$ cat src/rtl/bydin_pkg.sv
// bydin_pkg: shared constants and FSM state type for the deinterleaver read controller
package bydin_pkg;
  localparam int FRAME_LEN_DEF = 16128;
  localparam int RD_LAT = 4;
  localparam int IW = $clog2(RD_LAT + 1);
  typedef enum logic [1:0] {IDLE, READ, DRAIN} state_t;
endpackage

$ cat src/rtl/bydin_byte_fifo.sv
// bydin_byte_fifo: synchronous first-word fall-through byte FIFO
//   push/din  write side, ignored when full unless a pop happens in the same cycle
//   pop/dout  read side, dout is the head byte (0 while empty)
//   empty/full/cnt  occupancy status
module bydin_byte_fifo #(
  parameter int DEPTH = 8,
  parameter int AW = 3
) (
  input  logic          clk,
  input  logic          reset_n,
  input  logic          push,
  input  logic [7:0]    din,
  input  logic          pop,
  output logic [7:0]    dout,
  output logic          empty,
  output logic          full,
  output logic [AW:0]   cnt
);
  logic [7:0] mem_q [DEPTH];
  logic [AW-1:0] wr_q, wr_d, rd_q, rd_d;
  logic [AW:0] cnt_q, cnt_d;
  logic wr_en, rd_en;
  assign empty = cnt_q == '0;
  assign full = cnt_q == (AW+1)'(DEPTH);
  assign cnt = cnt_q;
  assign dout = empty ? 8'h00 : mem_q[rd_q];
  always_comb begin
    wr_en = push && (!full || pop);
    rd_en = pop && !empty;
    wr_d = wr_en ? wr_q + 1'b1 : wr_q;
    rd_d = rd_en ? rd_q + 1'b1 : rd_q;
    cnt_d = cnt_q + {{AW{1'b0}}, wr_en} - {{AW{1'b0}}, rd_en};
  end
  always_ff @(posedge clk or negedge reset_n)
    if (!reset_n) begin
      wr_q <= '0;
      rd_q <= '0;
      cnt_q <= '0;
    end else begin
      wr_q <= wr_d;
      rd_q <= rd_d;
      cnt_q <= cnt_d;
    end
  always_ff @(posedge clk)
    if (wr_en) mem_q[wr_q] <= din;
endmodule

$ cat src/rtl/bydin_rd_ctrl.sv
// bydin_rd_ctrl: reads one frame per deinterleaver interrupt and streams it to SPI tx
//   bydin_int                      frame interrupt (asynchronous, synchronised here)
//   mem_rd_ena / mem_ena_in / mem_data_in   memory read port, RD_LAT cycle latency
//   tx_data / tx_valid / tx_ready  byte stream to SPI tx
//   frame_start / frame_done / busy         frame status
//   err_clr / irq_miss / ovf_err            sticky error flags and their clear
module bydin_rd_ctrl import bydin_pkg::*; #(
  parameter int FRAME_LEN = FRAME_LEN_DEF,
  parameter int FIFO_DEPTH = 8,
  parameter int FIFO_AW = 3
) (
  input  logic       clk,
  input  logic       reset_n,
  input  logic       bydin_int,
  output logic       mem_rd_ena,
  input  logic [7:0] mem_data_in,
  input  logic       mem_ena_in,
  output logic [7:0] tx_data,
  output logic       tx_valid,
  input  logic       tx_ready,
  output logic       frame_start,
  output logic       frame_done,
  output logic       busy,
  input  logic       err_clr,
  output logic       irq_miss,
  output logic       ovf_err
);
  localparam int CW = FIFO_AW + 2;
  localparam logic [15:0] LEN = 16'(FRAME_LEN);
  state_t state_q, state_d;
  logic sync1_q, sync2_q, sync3_q, int_evt_q, int_evt_d;
  logic [15:0] req_cnt_q, req_cnt_d, out_cnt_q, out_cnt_d;
  logic [IW-1:0] inflight_q, inflight_d;
  logic irq_miss_q, irq_miss_d, ovf_err_q, ovf_err_d;
  logic push, pop, full, empty;
  logic [FIFO_AW:0] fifo_cnt;
  assign busy = state_q != IDLE;
  assign frame_start = state_q == IDLE && int_evt_q;
  // Credits: bytes already buffered plus reads still in the memory pipe never exceed the FIFO
  assign mem_rd_ena = state_q == READ && req_cnt_q < LEN &&
                      CW'(fifo_cnt) + CW'(inflight_q) < CW'(FIFO_DEPTH);
  // Strobes arriving after an aborted frame are dropped silently while idle
  assign push = mem_ena_in && busy;
  assign tx_valid = !empty;
  assign pop = tx_valid && tx_ready;
  assign frame_done = state_q == DRAIN && pop && out_cnt_q == LEN - 16'd1;
  assign irq_miss = irq_miss_q;
  assign ovf_err = ovf_err_q;
  bydin_byte_fifo #(.DEPTH(FIFO_DEPTH), .AW(FIFO_AW)) u_fifo (
    .clk(clk), .reset_n(reset_n), .push(push), .din(mem_data_in), .pop(pop),
    .dout(tx_data), .empty(empty), .full(full), .cnt(fifo_cnt)
  );
  always_comb begin
    int_evt_d = sync2_q && !sync3_q;
    state_d = frame_start ? READ :
              (mem_rd_ena && req_cnt_q == LEN - 16'd1) ? DRAIN :
              frame_done ? IDLE : state_q;
    req_cnt_d = frame_start ? '0 : req_cnt_q + 16'(mem_rd_ena);
    out_cnt_d = frame_start ? '0 : out_cnt_q + 16'(pop && busy);
    // A return in the same cycle as an issue cancels; a stray return never underflows
    inflight_d = inflight_q + IW'(mem_rd_ena) -
                 IW'(mem_ena_in && (inflight_q != '0 || mem_rd_ena));
    irq_miss_d = (int_evt_q && busy) || (irq_miss_q && !err_clr);
    ovf_err_d = (push && full && !pop) || (ovf_err_q && !err_clr);
  end
  always_ff @(posedge clk or negedge reset_n)
    if (!reset_n) begin
      state_q <= IDLE;
      sync1_q <= 1'b0;
      sync2_q <= 1'b0;
      sync3_q <= 1'b0;
      int_evt_q <= 1'b0;
      req_cnt_q <= '0;
      out_cnt_q <= '0;
      inflight_q <= '0;
      irq_miss_q <= 1'b0;
      ovf_err_q <= 1'b0;
    end else begin
      state_q <= state_d;
      sync1_q <= bydin_int;
      sync2_q <= sync1_q;
      sync3_q <= sync2_q;
      int_evt_q <= int_evt_d;
      req_cnt_q <= req_cnt_d;
      out_cnt_q <= out_cnt_d;
      inflight_q <= inflight_d;
      irq_miss_q <= irq_miss_d;
      ovf_err_q <= ovf_err_d;
    end
endmodule

$ cat config.mk
export PLATFORM = asap7
export DESIGN_NAME = bydin_rd_ctrl
export DESIGN_NICKNAME = d
export VERILOG_FILES = /design/src/rtl/bydin_pkg.sv /design/src/rtl/bydin_byte_fifo.sv /design/src/rtl/bydin_rd_ctrl.sv
export SDC_FILE = /design/constraint.sdc
export NUM_CORES = 1
export LEC_CHECK = 0
export BUFFER_PORTS_ARGS = -buffer_cell BUFx2_ASAP7_75t_R
export CAP_MARGIN = 5
export CORE_AREA = 1 1 14.7 14.9
export CORNER = BC
export CTS_BUF_LIST = BUFx2_ASAP7_75t_R
export DETAILED_ROUTE_END_ITERATION = 16
export DIE_AREA = 0 0 15.7 15.9
export PLACE_DENSITY = 0.7
export SLEW_MARGIN = 20
export SYNTH_ARGS = -nofsm -noshare
export SYNTH_HDL_FRONTEND = slang
export SYNTH_SLANG_ARGS = --single-unit
$ cat constraint.sdc
# times in ps, capacitances in fF
create_clock -name clk -period 220 [get_ports clk]
set_input_delay 44 -clock clk [delete_from_list [all_inputs] [get_ports clk]]
set_output_delay 44 -clock clk [all_outputs]
set_load 10 [all_outputs]
## After elaboration in Yosys (flattened, before gate mapping)

Memories as Yosys holds them, arrays and structs flattened.
Index checks and enable logic that the tools add are counted.

| operators by class | value |
|---|---|
| $add $sub $neg | 9 |
| magnitude comparators | 2 |
| eq/ne operators | 5 |
| muxes and demuxes | 8 |
| reduce and logical (&&, ||, !) cells | 32 |

Operators by type and width:

| operator | count |
|---|---|
| 16-bit by 1-bit adder with 16-bit output | 2 |
| 16-bit by 14-bit equality test with 1-bit output (second input constant) | 2 |
| 16-bit two-way mux | 2 |
| 1-bit logical AND | 18 |
| 16-bit by 14-bit < comparator with 1-bit output (second input constant) | 1 |
| 8-bit two-way mux | 1 |
| 3-bit by 1-bit adder with 3-bit output (second input constant) | 2 |
| 2-bit two-way mux | 3 |
| 3-bit nonzero test | 2 |
| 4-bit by 3-bit adder with 5-bit output | 1 |
| 1-bit logical NOT | 5 |
| 5-bit by 4-bit < comparator with 1-bit output (second input constant) | 1 |
| 4-bit by 1-bit adder with 4-bit output | 1 |
| 4-bit equality test (second input constant) | 1 |
| 4-bit logical NOT | 1 |
| 1-bit logical OR | 4 |
| 4-bit by 1-bit subtractor with 4-bit output | 1 |
| 3-bit by 1-bit adder with 3-bit output | 1 |
| 3-bit by 1-bit subtractor with 3-bit output | 1 |
| 2-bit by 1-bit equality test with 1-bit output (second input constant) | 1 |
| 2-bit equality test (second input constant) | 1 |
| 2-bit logical NOT | 1 |
| 1-bit two-way mux | 2 |
| 2-bit nonzero test | 1 |

| storage, ports and cells | value |
|---|---|
| bits in registers | 53 |
| memory bits (writable) | 64 |
| input port bits | 14 |
| output and inout port bits | 15 |
| word-level logic and storage cells | 70 |
| memories | 1 |

Memories:

| memory | depth | width | rd ports | clocked after Yosys merged registers in | wr ports | RTL line | text |
|---|---|---|---|---|---|---|---|
| u_fifo.mem_q | 8 | 8 | 1 | 0 | 1 | bydin_byte_fifo.sv:19 | `logic [7:0] mem_q [DEPTH];` |

## Logic depth before layout (Yosys ltp)

Gate-level depths: netlist of the first run.

| logic depth | value |
|---|---|
| depth after elaboration | 8 |
| gate-level depth with buffers | 8 |

## Hierarchy

Synthesis of the first run repeated with hierarchy kept, for this count alone.

| unflattened totals | value |
|---|---|
| cell total of the unflattened synthesis | 645 |
| area, all modules | 86.868 um2 |

By module, submodules not included:

| module | times used | cells an instance | area each (um2) |
|---|---|---|---|
| bydin_byte_fifo | 1 | 428 | 54.208 |
| bydin_rd_ctrl | 1 | 217 | 32.659 |

## Worst setup path after synthesis of the first run

OpenSTA, ideal clock, no wires.

| timing path | value |
|---|---|
| path kind | register to register |
| start point | register req_cnt_q[11] |
| end point | register inflight_q[2] |
| library setup time | 14.7 ps |
| data arrival time | 223.0 ps |
| slack | -17.7 ps |
| stages on the path, launching flop included | 9 |
| path through | DFFASRHQNx1 > OR3x1 > OR3x1 > NAND3x1 > BUFx2 > BUFx3 > AOI21x1 > FAx1 > XNOR2x2 |

| between the ends | value |
|---|---|
| longest elaborated chain between the ends | 6 |
| elaborated cells on any way between the ends | 7 |
| those cells by class | add/sub: 2; order compare: 1; reduce/logical: 4 |

Ends and longest elaborated chain:

| element | RTL line | text |
|---|---|---|
| start, declared | bydin_rd_ctrl.sv:32 | `logic [15:0] req_cnt_q, req_cnt_d, out_cnt_q, out_cnt_d;` |
| start signal, assigned | bydin_rd_ctrl.sv:84 | `req_cnt_q <= req_cnt_d;` |
| 16-bit by 14-bit < comparator with 1-bit output * | bydin_rd_ctrl.sv:40 | `assign mem_rd_ena = state_q == READ && req_cnt_q < LEN &&` |
| 1-bit logical AND * (2 in a row) | bydin_rd_ctrl.sv:40 |  |
| parallel branches: the longest is 2 deep, another holds 3-bit by 1-bit adder with 3-bit output | n/a |  |
| 3-bit by 1-bit subtractor with 3-bit output * | bydin_rd_ctrl.sv:61 | `inflight_d = inflight_q + IW'(mem_rd_ena) -` |
| net inflight_d[2] | bydin_rd_ctrl.sv:33 | `logic [IW-1:0] inflight_q, inflight_d;` |
| end signal, assigned | bydin_rd_ctrl.sv:86 | `inflight_q <= inflight_d;` |
| end, declared | bydin_rd_ctrl.sv:33 |  |

Mark *: on every way through the listed nets, which the timed path passes.
A chain may end at the register's enable or synchronous reset.

## Worst setup path after layout of the first run

| timing path | value |
|---|---|
| start point | register u_fifo.rd_q[0] |
| end point | output tx_data[1] |

| between the ends | value |
|---|---|
| longest elaborated chain between the ends | 2 |

Ends and longest elaborated chain:

| element | RTL line | text |
|---|---|---|
| start, declared | bydin_byte_fifo.sv:20 | `logic [AW-1:0] wr_q, wr_d, rd_q, rd_d;` |
| start signal, assigned | bydin_byte_fifo.sv:41 | `rd_q <= rd_d;` |
| memory 8 x 8 bit | n/a |  |
| 8-bit two-way mux | bydin_byte_fifo.sv:26 | `assign dout = empty ? 8'h00 : mem_q[rd_q];` |
| end, declared | bydin_rd_ctrl.sv:18 | `output logic [7:0] tx_data,` |

No other way between the ends.

==> results of run 1 <==
flip-flops by register name, indices dropped and copies added, names as in the netlist, 2 cells and up:
name,flops
u_fifo.rd_q,3
u_fifo.cnt,4
u_fifo.mem_q,64
u_fifo.wr_q,3
state_q,2
out_cnt_q,16
req_cnt_q,16
inflight_q,3
critical path, cell delays in order (launching register included):
cell and delay (ps):
DFFASRHQNx1 54, BUFx6f 21, BUFx6f 17, NAND2x1 6, OA211x2 25, OR3x1 21, AND3x2 14, BUFx4f 18
per-layer routing:
metal | vias to the layer above | share of wire | global-route usage
M1 | 2282 | - | -
M2 | 3238 | 0.39 | 0.189
M3 | 341 | 0.49 | 0.156
M4 | 44 | 0.095 | 0.0212
M5 | 0 | 0.027 | 0.0247
M6 | 0 | 0 | 0
M7 | - | 0 | 0
power by group through the flow:
stage / clock [mW] / sequential, mW / combinational [mW]
2_1_floorplan: 0 / 1.49 / 1.66
3_3_place_gp: 0 / 1.50 / 1.97
3_5_place_dp: 0 / 1.50 / 1.99
4_1_cts: 0.513 / 1.46 / 2.17
5_1_grt: 0.537 / 1.51 / 2.32
6_report: 0.507 / 1.49 / 2.24
worst max-delay path by stage:
stage	from	to	slack (ps)	cells past startpoint
floorplan	req_cnt_q[10]	inflight_q[2]	-2	8
global placement	u_fifo.rd_q[0]	tx_data[6]	0.5	7
detailed placement	u_fifo.rd_q[0]	tx_data[7]	-2	7
CTS	u_fifo.rd_q[0]	tx_data[3]	-65	7
global route	u_fifo.rd_q[0]	tx_data[1]	-72	7
finish	u_fifo.rd_q[0]	tx_data[1]	-64	7
per-stage QoR:
stage          std cells  setup TNS [ps]  utilization
6_report             869            -659        0.544
3_3_place_gp         795               0        0.495
5_1_grt              869            -935        0.544
3_5_place_dp         795           -2.57        0.495
4_1_cts              853            -617        0.529
2_1_floorplan        650           -1.84            -
synthesized netlist by cell type (9+ instances only):
library cell	instances	area [µm²]
BUFx2	19	1.39
OA21x2	31	3.16
OR4x1	13	1.33
AO21x1	41	3.59
BUFx3	19	1.66
AND2x2	9	0.787
AND3x1	17	1.49
OR3x1	33	2.89
NAND2x1	68	5.95
INVx1	55	2.41
OA211x2	42	4.90
DFFASRHQNx1	53	20.1
XNOR2x2	9	1.44
AND4x1	10	1.02
OR2x2	12	1.05
DFFHQNx1	64	18.7
OAI21x1	23	2.68
NOR2x1	42	3.67
logic make-up after synthesis:
group / after synthesis
AO/OA/AOI/OAI: 148
XOR/XNOR: 14
adder cells (fa/ha/maj): 2
buffers and inverters: 96
flip-flops: 117
other: 1
AND/OR/NAND/NOR: 220
final cells by class:
| class | count | area [µm²] |
|---|---|---|
| inverters | 56 | 2.57 |
| clock buffers | 17 | 1.24 |
| repair buffers | 124 | 12.9 |
| clock inverters | 15 | 1.53 |
| well taps | 102 | 2.97 |
| flip-flops and latches | 117 | 38.8 |
| fillers | 909 | 85.7 |
| multi-input cells | 385 | 40.1 |
| tie cells | 53 | 2.32 |
repair_timing:
action,CTS,global route
endpoints found under the hold margin,29,7
hold buffers,5,4
gates resized for setup,51,30
setup buffers,20,9
setup endpoints to repair,14,57
pin swaps,8,15
cloned,1,5
==> results.cfg, run 1 <==
[sta]
finClkSkew_ps = 5.74
fin_crit_ps = 284
slew_headroom = 0.711
finalCritPeriodShare = 1.29
rsz0062_at_grt = yes
finalWorstSetupSlack_ps = -64.5
fmax_mhz = 3520
slew_viol_final = 0
hold_ws_ps = 3.46
worst_slew_pin_slew_ps = 92.5
hold_viol_final = 0
setup_viol = 36

[logic_synthesis]
yosysUniqueCellTypes = 36
ys_warn_count = 1
synthXorXnorAreaFrac = 0.0270
synth-seq-area-share = 0.466
netlist_area_um2 = 83.2
synth_compound_area_frac = 0.191
synth_comb_area_leader = simple AND/OR/NAND/NOR gates
synth_top_flop_cell = DFFHQNx1
async_flop_share = 0.453
synthSimpleGateAreaFrac = 0.242
synthCells = 598
synth.avg_cell_area_um2 = 0.139
synth-seq-cells = 117
synthAdderAreaFrac = 0.00491

[clock_tree]
cts_tree = built
cts-buffers-inserted = 17
cts_sinks = 117
clockBufferDepth = 2
clkLatencyLatePin_ps = 60
path_clk_slew_ps = 29
cts_root_buf = BUFx2
htreeDepth = 4

[power_and_ir_drop]
vdd_drop_max_v = 0.0120
power_switching_mw = 1.66
combPwrFrac = 0.529
pwr-share-seq = 0.352
p_int_mw = 2.58
power_mw = 4.24
p_sw_frac = 0.391
powerDensity_nw_per_um2 = 41400
power_frac_clock = 0.120
p_leak_nw = 63.5

[drt]
wl_m3_um = 810
dr_wl_m4_um = 157
drt-pass1-iter-count = 4
drt-m2-wl_um = 641
antenna_left = 0
num_vias = 5905
drt-initial-drc-count = 148
drc = 0
via_per_inst = 6.80
drt-total-wl_um = 1650
wl_per_cell_um = 1.90

[setup_path]
critPathRequiredTime_ps = 176
r2r_slack_ps = -5
r2r-end = u_fifo.mem_q[5][7]
reg2reg_from = u_fifo.cnt[1]
worstPathArrival_ps = 240
path_max_fanout = 10
r2r_cells = 8
cp-end-kind = output pin
crit_type = reg -> out
start_kind = flip-flop

[place]
placed_area_um2 = 93.1
dp_slack_ps = -1.63
port-buffer-count = 28
routabilityCongestion = 0.564
place.detailed.hpwl_um = 1080

[finish]
final_cell_mix = 64 x DFFHQNx1, 60 x BUFx3, 53 x DFFASRHQNx1, 53 x TIEHIx1, 51 x INVx1
final_common_cell = DFFHQNx1
drive_above_1_share = 0.405
area_growth_pct = 23.0
antenna_cells = 0
finalInstanceArea_um2 = 102
final_nets = 770

[floorplanning]
ios = 29
num_rows = 51
die-area_um2 = 250
die_h_um = 15.9
core_um2 = 188
initial_core_util = 0.442
die_w_um = 15.7

[worst_hold_path]
hold_class = in -> async

[global_routing]
track_usage = 0.0799
grt_pass1_wl_um = 2560
grt_max_degree = 28
gr-total-overflow = 0
grt_pass1_vias = 5463

[run]
max_cap_violations = 0

[run_status]
status = complete, but fails checks
violations = negative setup slack
No activity file was read; power rests on OpenSTA's default activity.
==> run 2, diff against run 1 <==
--- a/config.mk
+++ b/config.mk
@@ -13,6 +13,7 @@
 export DETAILED_ROUTE_END_ITERATION = 16
 export DIE_AREA = 0 0 15.7 15.9
 export PLACE_DENSITY = 0.7
+export SKIP_CTS_REPAIR_TIMING = 1
 export SLEW_MARGIN = 20
 export SYNTH_ARGS = -nofsm -noshare
 export SYNTH_HDL_FRONTEND = slang
==> results.cfg, run 2 (synthesis results as in run 1) <==
[finish]
seqCellArea_um2 = 38.8
largest_register_ffs = 64
final_cell_mix = 68 x NAND2x1, 64 x DFFHQNx1, 56 x BUFx3
antenna_cells = 0
area_growth_pct = 20.5
top_register = u_fifo.mem_q
final_nets = 760
fin_cells = 859
drive_above_1_share = 0.369
top_regs = u_fifo.mem_q x64, out_cnt_q x16, req_cnt_q x16
final_common_cell = NAND2x1
finalInstanceArea_um2 = 100
num-fill-cells = 920
multi_input_area_um2 = 39.0

[sta]
hold_viol_final = 0
slew_viol_final = 0
worst_slew_pin_slew_ps = 93.4
fmax_mhz = 3510
tns_ps = -626
rsz0062_at_grt = yes
finClkSkew_ps = 5.72
setup_viol = 13
finalWorstSetupSlack_ps = -64.7
fin_crit_ps = 285
finalCritPeriodShare = 1.29
hold_ws_ps = 1.89
slew_headroom = 0.708

[run]
max_cap_violations = 0

[drt]
wl_per_cell_um = 1.82
via_per_inst = 6.78
drt-total-wl_um = 1570
drt-initial-drc-count = 158
drt-pass1-iter-count = 4
drc = 0
num_vias = 5820
antenna_left = 0

[floorplanning]
initial_core_util = 0.442
die_h_um = 15.9
ios = 29
num_rows = 51
die-area_um2 = 250
die_w_um = 15.7
core_um2 = 188

[setup_path]
critPathRequiredTime_ps = 176
crit_type = reg -> out
path_max_fanout = 12
start_kind = flip-flop
worstPathArrival_ps = 241
cp-end-kind = output pin
r2r_cells = 7

[clock_tree]
cts_sinks = 117
cts-buffers-inserted = 17
cts_root_buf = BUFx2
path_clk_slew_ps = 29
cts_tree = built
clockBufferDepth = 2
htreeDepth = 4
clkLatencyLatePin_ps = 61

[global_routing]
track_usage = 0.0777
gr-total-overflow = 0
grt_max_degree = 28
grt_pass1_wl_um = 2490
grt_pass1_vias = 5279

[run_status]
violations = negative setup slack
status = complete, but fails checks

[place]
placed_area_um2 = 93.1
placedCellCount = 795
routabilityCongestion = 0.564
port-buffer-count = 28
place.detailed.hpwl_um = 1080

[power_and_ir_drop]
p_leak_nw = 60.6
powerDensity_nw_per_um2 = 41400
vdd_drop_max_v = 0.0116

[worst_hold_path]
hold_class = in -> async
==> run 2: metal layers <==
metal | share of wire | track usage | vias up | wire length [µm]
M7 | 0 | 0 | - | 0
M6 | 0 | 0 | 0 | 0
M5 | 0.026 | 0.0223 | 0 | 40
M4 | 0.086 | 0.0204 | 44 | 134
M3 | 0.49 | 0.150 | 300 | 768
M2 | 0.40 | 0.187 | 3214 | 623
M1 | - | - | 2262 | -
==> run 2: worst paths after layout <==
path / from / to / slack (ps)
min in group clk: mem_data_in[1] / u_fifo.mem_q[1][1] / 5
worst max register to register: state_q[0] / out_cnt_q[9] / 1
worst max-delay path: u_fifo.rd_q[0] / tx_data[3] / -65
max in group asynchronous: reset_n / out_cnt_q[14] / 153
worst min register to register: sync2_q / sync3_q / 33
worst min-delay path: reset_n / req_cnt_q[12] / 2
==> run 2: power breakdown <==
part | internal (mW) | switching, mW | total [mW]
Combinational | 1.16 | 1.01 | 2.17
Sequential | 1.23 | 0.245 | 1.47
Clock | 0.150 | 0.358 | 0.508
==> run 2: cell type report <==
| cell class | instances | area share |
|---|---|---|
| multi-input cells | 385 | 0.389 |
| clock buffers | 17 | 0.0124 |
| flip-flops and latches | 117 | 0.387 |
| repair buffers | 114 | 0.119 |
| tie cells | 53 | 0.0231 |
| well taps | 102 | 0.0297 |
| clock inverters | 15 | 0.0153 |
| inverters | 56 | 0.0254 |
==> run 2: worst max-delay path: stages, from the launching register on <==
cell	delay [ps]
DFFASRHQNx1	54
BUFx6f	20
BUFx6f	18
NAND2x1	6
OA211x2	26
OR3x1	21
AND3x2	14
BUFx4f	18
==> run 2: through the flow <==
step / setup WS (ps) / power [mW] / util
2_1_floorplan: -1.84 / 3.15 / -
3_3_place_gp: 0.505 / 3.48 / 0.495
3_5_place_dp: -1.63 / 3.50 / 0.495
4_1_cts: -69.6 / 3.99 / 0.510
5_1_grt: -73.3 / 4.27 / 0.533
6_report: -64.7 / 4.15 / 0.533
